**src/rtl/display_scan_controller.sv**
```systemverilog
// display_scan_controller
//   Time-multiplexed scan of four 4-bit digit codes onto a downstream
//   2-to-4 decoder with enable. Each digit is shown for DWELL cycles,
//   optionally followed by GAP blanking cycles, and frame_done pulses
//   once every time the scan wraps from digit 3 back to digit 0.
//
//   Parameters
//     DWELL  cycles each digit is driven per visit (1..255)
//     GAP    blanking cycles between consecutive digits (0..15)
//
//   Ports
//     clk         rising-edge clock
//     rst         asynchronous active-high reset
//     run         scan enable; a low sample stops the scan immediately
//     data[15:0]  four digit codes, digit i = data[4i+3:4i]
//     mask[3:0]   per-digit blank; bit i suppresses enable for digit i
//     sel[1:0]    index of the digit currently on the decoder
//     enable      decoder enable
//     digit[3:0]  code of the currently selected digit
//     frame_done  one-cycle pulse at the 3 -> 0 index wrap
//
//   All outputs are registered; data and mask are only sampled at the
//   edge that starts a digit visit.
module display_scan_controller #(
  parameter int DWELL = 8,
  parameter int GAP   = 1
) (
  input  logic        clk,
  input  logic        rst,
  input  logic        run,
  input  logic [15:0] data,
  input  logic [3:0]  mask,
  output logic [1:0]  sel,
  output logic        enable,
  output logic [3:0]  digit,
  output logic        frame_done
);

  // One counter serves both the dwell and the gap phases. It only ever
  // reaches (phase length - 1), so $clog2 of the longer phase is enough.
  localparam int MAXV = (DWELL > GAP) ? DWELL : GAP;
  localparam int CW   = (MAXV > 1) ? $clog2(MAXV) : 1;
  localparam logic [CW-1:0] DWELL_LAST = CW'(DWELL - 1);
  localparam logic [CW-1:0] GAP_LAST   = CW'((GAP > 0) ? (GAP - 1) : 0);

  typedef enum logic [1:0] {
    IDLE  = 2'd0,
    SHOW  = 2'd1,
    BLANK = 2'd2
  } state_t;

  state_t        state, state_n;
  logic [1:0]    index, index_n;
  logic [CW-1:0] count, count_n;
  logic [1:0]    sel_n;
  logic          enable_n;
  logic [3:0]    digit_n;
  logic          frame_done_n;

  // Helpers for the two shared actions: starting a digit visit, and
  // dropping back to IDLE when run goes low.
  logic          load;
  logic [1:0]    load_idx;
  logic          go_idle;

  always_ff @(posedge clk or posedge rst) begin
    if (rst) begin
      state      <= IDLE;
      index      <= 2'd0;
      count      <= '0;
      sel        <= 2'd0;
      enable     <= 1'b0;
      digit      <= 4'd0;
      frame_done <= 1'b0;
    end else begin
      state      <= state_n;
      index      <= index_n;
      count      <= count_n;
      sel        <= sel_n;
      enable     <= enable_n;
      digit      <= digit_n;
      frame_done <= frame_done_n;
    end
  end

  always_comb begin
    state_n      = state;
    index_n      = index;
    count_n      = count;
    sel_n        = sel;
    enable_n     = enable;
    digit_n      = digit;
    frame_done_n = 1'b0;
    load         = 1'b0;
    load_idx     = index;
    go_idle      = 1'b0;

    case (state)
      IDLE: begin
        sel_n    = 2'd0;
        enable_n = 1'b0;
        index_n  = 2'd0;
        count_n  = '0;
        if (run) begin
          load     = 1'b1;
          load_idx = 2'd0;
        end
      end

      SHOW: begin
        if (!run) begin
          go_idle = 1'b1;
        end else if (count == DWELL_LAST) begin
          if (GAP > 0) begin
            state_n  = BLANK;
            enable_n = 1'b0;
            count_n  = '0;
          end else begin
            // No blanking: step straight to the next digit.
            load         = 1'b1;
            load_idx     = index + 2'd1;
            frame_done_n = (index == 2'd3);
          end
        end else begin
          count_n = count + 1'b1;
        end
      end

      BLANK: begin
        if (!run) begin
          go_idle = 1'b1;
        end else if (count == GAP_LAST) begin
          load         = 1'b1;
          load_idx     = index + 2'd1;
          frame_done_n = (index == 2'd3);
        end else begin
          count_n = count + 1'b1;
        end
      end

      default: begin
        state_n = IDLE;
      end
    endcase

    // Start of a visit: latch the digit code and its mask bit so that
    // later changes on data/mask cannot disturb the visit in progress.
    if (load) begin
      state_n  = SHOW;
      index_n  = load_idx;
      count_n  = '0;
      sel_n    = load_idx;
      digit_n  = data[4*load_idx +: 4];
      enable_n = ~mask[load_idx];
    end

    // A stop abandons the partial frame; digit keeps its last code.
    if (go_idle) begin
      state_n      = IDLE;
      index_n      = 2'd0;
      count_n      = '0;
      sel_n        = 2'd0;
      enable_n     = 1'b0;
      frame_done_n = 1'b0;
    end
  end

endmodule
```
**config.mk**
```make
export PLATFORM = ihp-sg13g2
export DESIGN_NAME = display_scan_controller
export DESIGN_NICKNAME = d
export VERILOG_FILES = /design/src/rtl/display_scan_controller.sv
export SDC_FILE = /design/constraint.sdc
export NUM_CORES = 1
export LEC_CHECK = 0
export ABC_AREA = 0
export BUFFER_PORTS_ARGS = -buffer_cell sg13g2_buf_4
export CORE_AREA = 17 17 80 83
export CTS_CLUSTER_DIAMETER = 30
export DETAILED_ROUTE_END_ITERATION = 8
export DIE_AREA = 0 0 97 100
export PLACE_DENSITY = 0.68
export SLEW_MARGIN = 20
export SYNTH_ARGS = -nofsm -noshare
export SYNTH_HDL_FRONTEND = slang
export SYNTH_SLANG_ARGS = --single-unit
```
**constraint.sdc**
```tcl
create_clock -name clk -period 1.3 [get_ports clk]
set_input_delay 0.065 -clock clk [delete_from_list [all_inputs] [get_ports clk]]
set_output_delay 0.065 -clock clk [all_outputs]
set_load 0.02 [all_outputs]
```
Yosys cells after proc, flatten, opt, wreduce, memory -nomap -nowiden:

Cells that the tools add are included.

* bitwise gates (word level): 1
* muxes and demuxes: 36
* equality and inequality tests: 9
* shifts and indexed selects: 1
* order comparisons: 1
* reductions and logical operators: 10
* add/sub/neg operators: 2

Operator list (count)
* $mux 2: 10
* $mux 3: 6
* $ne 4x4->1 const B: 4
* $shiftx 16x5->4: 1
* $mux 1: 14
* $pmux 3 s3: 1
* $pmux 2 s2: 2
* $reduce_and 3->1: 2
* $reduce_bool 5->1: 1
* $eq 2x2->1 const B: 2
* $pmux 1 s2: 2
* $reduce_and 4->1: 1
* $reduce_bool 4->1: 1
* $reduce_or 2->1: 2
* $add 3x1->3 const B: 1
* $eq 3x3->1 const B: 1
* $logic_not 3->1: 1
* $lt 2x3->1 const B: 1
* $ne 3x1->1 const B: 1
* $reduce_bool 3->1: 1
* $add 2x1->2 const B: 1
* $bmux 1 s2: 1
* $eq 2x1->1 const B: 1
* $logic_not 2->1: 1
* $not 1->1: 1

* bits of input ports: 23
* word-level logic and storage cells: 66
* output and inout bits: 8
* register bits after elaboration: 13

Longest topological paths before layout:

Gate-level depths: netlist of run 1.

* depth in word-level cells: 9
* mapped depth: 7
* mapped depth without buffers: 5

Least setup slack after synthesis of run 1:

Ideal clock, no wire load.

* path type: register to register
* from: register count[1]
* to: register enable
* buffers on the path: 2
* data required time: 1183 ps
* stages on the path, launching flop included: 8
* clock period less this slack: 1096 ps
* data arrival time: 979 ps
* setup slack: 204 ps
* cells stage by stage: dfrbpq_1 > buf_8 > or4_1 > or4_1 > buf_4 > a21o_1 > nand3_1 > a21o_1

* longest elaborated chain between the ends: 9

Ends and longest elaborated chain
* start, declared: line 54 `logic [CW-1:0] count, count_n;`
* start signal, assigned: line 78 `count <= count_n;`
* $logic_not 3->1: line 132 `end else if (count == GAP_LAST) begin`
* $mux 2: line 132
* $mux 2: line 130 `if (!run) begin`
* $pmux 2 s2: line 98 `case (state)`
* $bmux 1 s2: line 154 `enable_n = ~mask[load_idx];`
* $mux 1 (not written as such): line 154
* $not 1->1: line 154
* $mux 1: line 148 `if (load) begin`
* $mux 1: line 158 `if (go_idle) begin`
* end signal, assigned: line 80 `enable <= enable_n;`
* end, declared: line 34 `output logic enable,`

Parallel ways exist; a longest one is shown, timed or not. The select of a mux whose other input is x is not followed.
A chain may end at the register's enable or synchronous reset.

Worst setup path after layout of run 1:

* from: register count[0]
* to: register enable

The elaborated chain is that of the path after synthesis.

==> reports/results.ini, run 1 <==
[routing]
first_pass_iters=4
num_vias=926
postRouteAntennaNets=0
routed_wl_um=3670
vias_per_cell=6.13
wl_per_cell_um=24.3
drt_iter0_markers=52
post-route-drc-count=0

[power_and_ir_drop]
p_seq_share_pct=67.3
leakage_nw=115
p_int_uw=672
p_clk_share_pct=16.8
netSwitchingFraction_pct=18.9
ir_worst_vdd_v=0.00267
p_per_area_nw_per_um2=389
comb_power_share_pct=16.0
power_uw=830
switchingPower_uw=157

[clocking]
cts_tree=done
cts.sinks=13
htreeDepth=1
ctsResizeCount=0
cts-hold-fix-buffers=0
cts_root_buf=buf_2
clockBufferDepth=2
clk_latency_ns=0.18
postCtsSetupBuffers=0
cts_buffers=3
clkTransAtPathRegs_ns=0.09

[logic_synthesis]
synth_simple_gate_area_share_pct=25.0
synth_seq_area_share_pct=37.5
synth-compound-area-share_pct=22.8
avgSynthCellArea_um2=14.8
syn_inst=115
syn_nets=138
syn_area_um2=1700
synth.area.mux_share_pct=5.35
yosys_most_used_dff=dfrbpq_1
synth.distinct_cells=26
synth_comb_area_leader=simple AND/OR/NAND/NOR gates
synth-seq-cells=13
yosysWarnings=1
synthXorXnorAreaFrac_pct=1.71

[worst_setup_path]
cp-end-kind=flip-flop
cp_max_fo=6
cp.arrival_ns=1.27
critPathBufInv=1
crit_slowest_cell=or4_1
setup.worst_path.start_class=flip-flop
crit_family=simple AND/OR/NAND/NOR gates
worst_ep_required_time_ns=1.37
crit_chain=or4_1, nor3_2, buf_1, nand3b_1, nand3_1, a21o_1
cpPeakStageDelay_ns=0.27
path_class=flip-flop to flip-flop

[cells_and_area]
regArea_um2=637
drive_gt1_share_pct=25.2
stdcell_area_um2=2130
layout_common_cells=30 x buf_4, 16 x nand2_1, 13 x o21ai_1, 13 x dfrbpq_1, 10 x nor2_1
nFillCells=222
post-route-util_pct=56.5
instances_no_fill=151
nNetsFinal=175
layout_commonest_cell=buf_4
n_antenna_cell=0
multi_input_area_um2=931
syn_to_final_growth_pct=25.7

[placement]
port_buffers=30
dp_cells=147
dp_hpwl_um=3030
gp_congestion=0.519
dp_slack_ns=0.136
dpl_cell_area_um2=2100

[floorplanning]
dieArea_um2=9700
io_pins=31
start_util_pct=45.0
rows=16
die_h_um=100
die_x_um=97
n_tap_cell=0
coreArea_um2=3770

[global_route]
busiest_layer=Metal2
grt_overflow=0
grt_max_degree=9
use_metal4_pct=0
grtUsagemetal3_pct=9.84
grt_pass1_wl_um=5950
grt_pass1_vias=993
grt_util_metal2_pct=12.8
antenna_found_initial=0
grt_usage_pct=5.56

[sta]
drv_fanout=0
finClkSkew_ns=0.00748
relSlewSlack_pct=89.9
final_max_slew_viol_count=0
setup_viol=0
setup_ws_ns=0.103
post-route-period-util_pct=92.1
fin_hold_ws_ns=0.0512
fmax_mhz=835
hold_viol_final=0
setup_tns_ns=0
worst_pin_slew_ns=0.254
rsz0062_at_grt=false
min_period_ns=1.20

[job]
drv_cap=0

[worst_hold_path]
worstHoldPathType=primary input to flip-flop

[run_status]
status=complete, no violations

[synth_stat cells, drive strengths merged, types with 3 or more instances]
| cell type | n | share of area (%) |
|---|---|---|
| nand2 | 16 | 6.8 |
| dfrbpq | 13 | 38 |
| o21ai | 13 | 7.0 |
| nor2 | 10 | 4.3 |
| a221oi | 9 | 7.7 |
| inv | 7 | 2.2 |
| a21oi | 6 | 3.9 |
| buf | 6 | 5.3 |
| mux2 | 5 | 5.3 |
| nand2b | 5 | 2.7 |
| nor3 | 5 | 3.5 |
| a21o | 4 | 3.0 |
| nand3 | 3 | 1.6 |
[tightest hold or removal path: stages]
cell and delay, ns:
buf_4 0.06, nand2_1 0.03, a221oi_1 0.06
[routing by layer]
layer   routed length [µm]  part of all wire, %
Metal3                1750                   48
Metal2                1880                   51
Metal5                   0                    0
Metal4                  29                 0.79
[worst paths after layout]
| kind | from | endpoint | slack, ns | depth (start not counted) |
|---|---|---|---|---|
| min reg2reg | index[1] | frame_done | 0.37 | 2 |
| max | count[0] | enable | 0.10 | 6 |
| min | data[10] | digit[2] | 0.05 | 3 |
| max in group asynchronous | rst | index[0] | 0.76 | 3 |
| max reg2reg | count[0] | enable | 0.10 | 6 |
| min in group asynchronous | rst | digit[2] | 0.24 | 2 |
[cells by family (layout without fill, tap and decap cells)]
logic type             after synthesis  in the layout
AO/OA/AOI/OAI                       34             34
XOR/XNOR                             2              2
buffers and inverters               13             49
flip-flops                          13             13
multiplexers                         5              5
AND/OR/NAND/NOR                     48             48
[layout make-up]
class	count	share of cell area, %
multi-input cells	89	43.7
flip-flops and latches	13	29.9
repair buffers	38	23.1
inverters	7	1.79
clock buffers	3	1.28
clock inverters	1	0.255
[power groups by stage]
stage / Combinational [mW] / Clock, mW / Sequential (mW)
floorplan: 0.0559 / 0 / 0.576
global route: 0.143 / 0.155 / 0.558
global placement: 0.132 / 0 / 0.569
CTS: 0.133 / 0.140 / 0.558
detailed placement: 0.132 / 0 / 0.570
finish: 0.132 / 0.139 / 0.558
[flip-flops by register name (all words and copies together), names as in the netlist]
| register | flops |
|---|---|
| digit | 4 |
| count | 3 |
| index | 2 |
| state | 2 |
| enable | 1 |
| frame_done | 1 |
Power figures use the tool's default switching activity.
==> run 2, diff against run 1 <==
CTS_BUF_LIST = sg13g2_buf_4   (was not set)
==> reports/results.ini, run 2 (synthesis gave the netlist of run 1 again) <==
[routing]
post-route-drc-count=0  ; unchanged
wl_metal4_um=20  ; -31%
drt_iter0_markers=45  ; -13%
wl_per_cell_um=24.3  ; +0.16%
postRouteAntennaNets=0  ; unchanged
num_vias=924  ; -0.22%
vias_per_cell=6.12  ; -0.22%
wl_metal3_um=1750  ; unchanged
first_pass_iters=4  ; unchanged
routed_wl_um=3670  ; +0.16%
wl_metal2_um=1900  ; +0.80%

[sta]
fmax_mhz=839  ; +0.45%
post-route-period-util_pct=91.7  ; -0.42 points
relSlewSlack_pct=89.8  ; about the same
worst_pin_slew_ns=0.255  ; +0.000723 ns
rsz0062_at_grt=false
hold_viol_final=0  ; unchanged
min_period_ns=1.19  ; -0.00542 ns
setup_viol=0  ; unchanged
setup_tns_ns=0  ; unchanged
setup_ws_ns=0.108  ; +0.00542 ns
drv_fanout=0  ; unchanged
finClkSkew_ns=0.00328  ; -0.00420 ns
fin_hold_ws_ns=0.0627  ; +0.0115 ns
final_max_slew_viol_count=0  ; unchanged

[worst_setup_path]
r2r_cells=6  ; unchanged
cp_max_fo=6  ; unchanged
startpoint=count[0]
cp-endpoint=enable
r2r_end=enable
path_class=flip-flop to flip-flop
cp-end-kind=flip-flop
r2r_start=count[0]
ff2ff_setup_slack_ns=0.11  ; about the same
cp.arrival_ns=1.26  ; about the same
setup.worst_path.start_class=flip-flop
worst_ep_required_time_ns=1.37  ; about the same

[global_route]
grt_overflow=0  ; unchanged
antenna_found_initial=0  ; unchanged
grt_usage_pct=5.61  ; +0.045 points
grt_pass1_vias=989  ; -0.40%
grt_max_degree=9  ; unchanged
grt_pass1_wl_um=5980  ; +0.49%

[power_and_ir_drop]
p_seq_share_pct=64.5  ; -2.8 points
power_uw=873  ; +5.3%
comb_power_share_pct=15.2  ; -0.8 points
p_int_uw=716  ; +6.4%
ir_worst_vdd_v=0.00291  ; +9.1%
p_per_area_nw_per_um2=406  ; +4.5%
leakage_nw=115  ; about the same
switchingPower_uw=157  ; +0.23%
p_clk_share_pct=20.4  ; +3.6 points
netSwitchingFraction_pct=18.0  ; -0.90 points

[floorplanning]
coreArea_um2=3770  ; unchanged
die_h_um=100  ; unchanged
die_x_um=97  ; unchanged
n_tap_cell=0  ; unchanged
rows=16  ; unchanged
dieArea_um2=9700  ; unchanged
start_util_pct=45.0  ; unchanged
io_pins=31  ; unchanged

[clocking]
clockBufferDepth=2  ; unchanged
cts.sinks=13  ; unchanged
cts_buffers=3  ; unchanged
cts_root_buf=buf_4
cts_tree=done
clkTransAtPathRegs_ns=0.05  ; -0.04 ns
clk_latency_ns=0.18  ; about the same
ctsResizeCount=0  ; unchanged
htreeDepth=1  ; unchanged
postCtsSetupBuffers=0  ; unchanged
cts-hold-fix-buffers=0  ; unchanged

[cells_and_area]
syn_to_final_growth_pct=26.6
layout_common_cells=33 x buf_4, 16 x nand2_1, 13 x o21ai_1, 13 x dfrbpq_1, 10 x nor2_1
n_antenna_cell=0  ; unchanged
nNetsFinal=175  ; unchanged
layout_commonest_cell=buf_4
nFillCells=217  ; -2.3%
instances_no_fill=151  ; unchanged
post-route-util_pct=56.9  ; +0.43 points
stdcell_area_um2=2150  ; +0.77%
top_regs=digit (4), count (3)
largest_register_ffs=4  ; unchanged
largest-register=digit
drive_gt1_share_pct=25.2  ; unchanged

[placement]
dpl_cell_area_um2=2100  ; unchanged
dp_hpwl_um=3030  ; unchanged
dp_cells=147  ; unchanged
gp_congestion=0.519  ; unchanged
dp_slack_ns=0.136  ; unchanged
port_buffers=30  ; unchanged

[run_status]
status=complete, no violations

[worst_hold_path]
worstHoldPathType=primary input to flip-flop

[job]
drv_cap=0  ; unchanged

-- run 2: power groups by stage --
stage | Sequential [mW] | Clock, mW | Combinational (mW)
global placement | 0.569 | 0 | 0.132
floorplan | 0.576 | 0 | 0.0559
finish | 0.563 | 0.178 | 0.133
CTS | 0.563 | 0.180 | 0.133
detailed placement | 0.570 | 0 | 0.132
global route | 0.564 | 0.193 | 0.143
-- run 2: how the worst min path moves through the flow --
stage / from / endpoint / slack (ns) / cells after the start
finish: data[10] / digit[2] / 0.06 / 3
global route: data[10] / digit[2] / 0.06 / 3
CTS: data[10] / digit[2] / 0.06 / 3
detailed placement: data[10] / digit[2] / 0.25 / 3
global placement: data[10] / digit[2] / 0.25 / 3
floorplan: run / state[0] / 0.15 / 2
-- run 2: layout make-up --
| class | instances | area (µm²) | share of cell area [%] |
|---|---|---|---|
| multi-input cells | 89 | 931 | 43.3 |
| clock inverters | 1 | 5.44 | 0.253 |
| inverters | 7 | 38.1 | 1.77 |
| clock buffers | 3 | 43.5 | 2.03 |
| repair buffers | 38 | 494 | 23.0 |
| flip-flops and latches | 13 | 637 | 29.6 |
-- run 2: per-layer routing --
metal,part of all wire [%],GRT usage (%)
Metal2,52,13.1
Metal3,48,9.80
Metal4,0.54,0
Metal5,0,0
-- run 2: critical path, cell delays in order, from the launching register on --
cell	delay (ns)
dfrbpq_1	0.23
or4_1	0.27
nor3_2	0.21
buf_1	0.15
nand3b_1	0.10
nand3_1	0.06
a21o_1	0.07
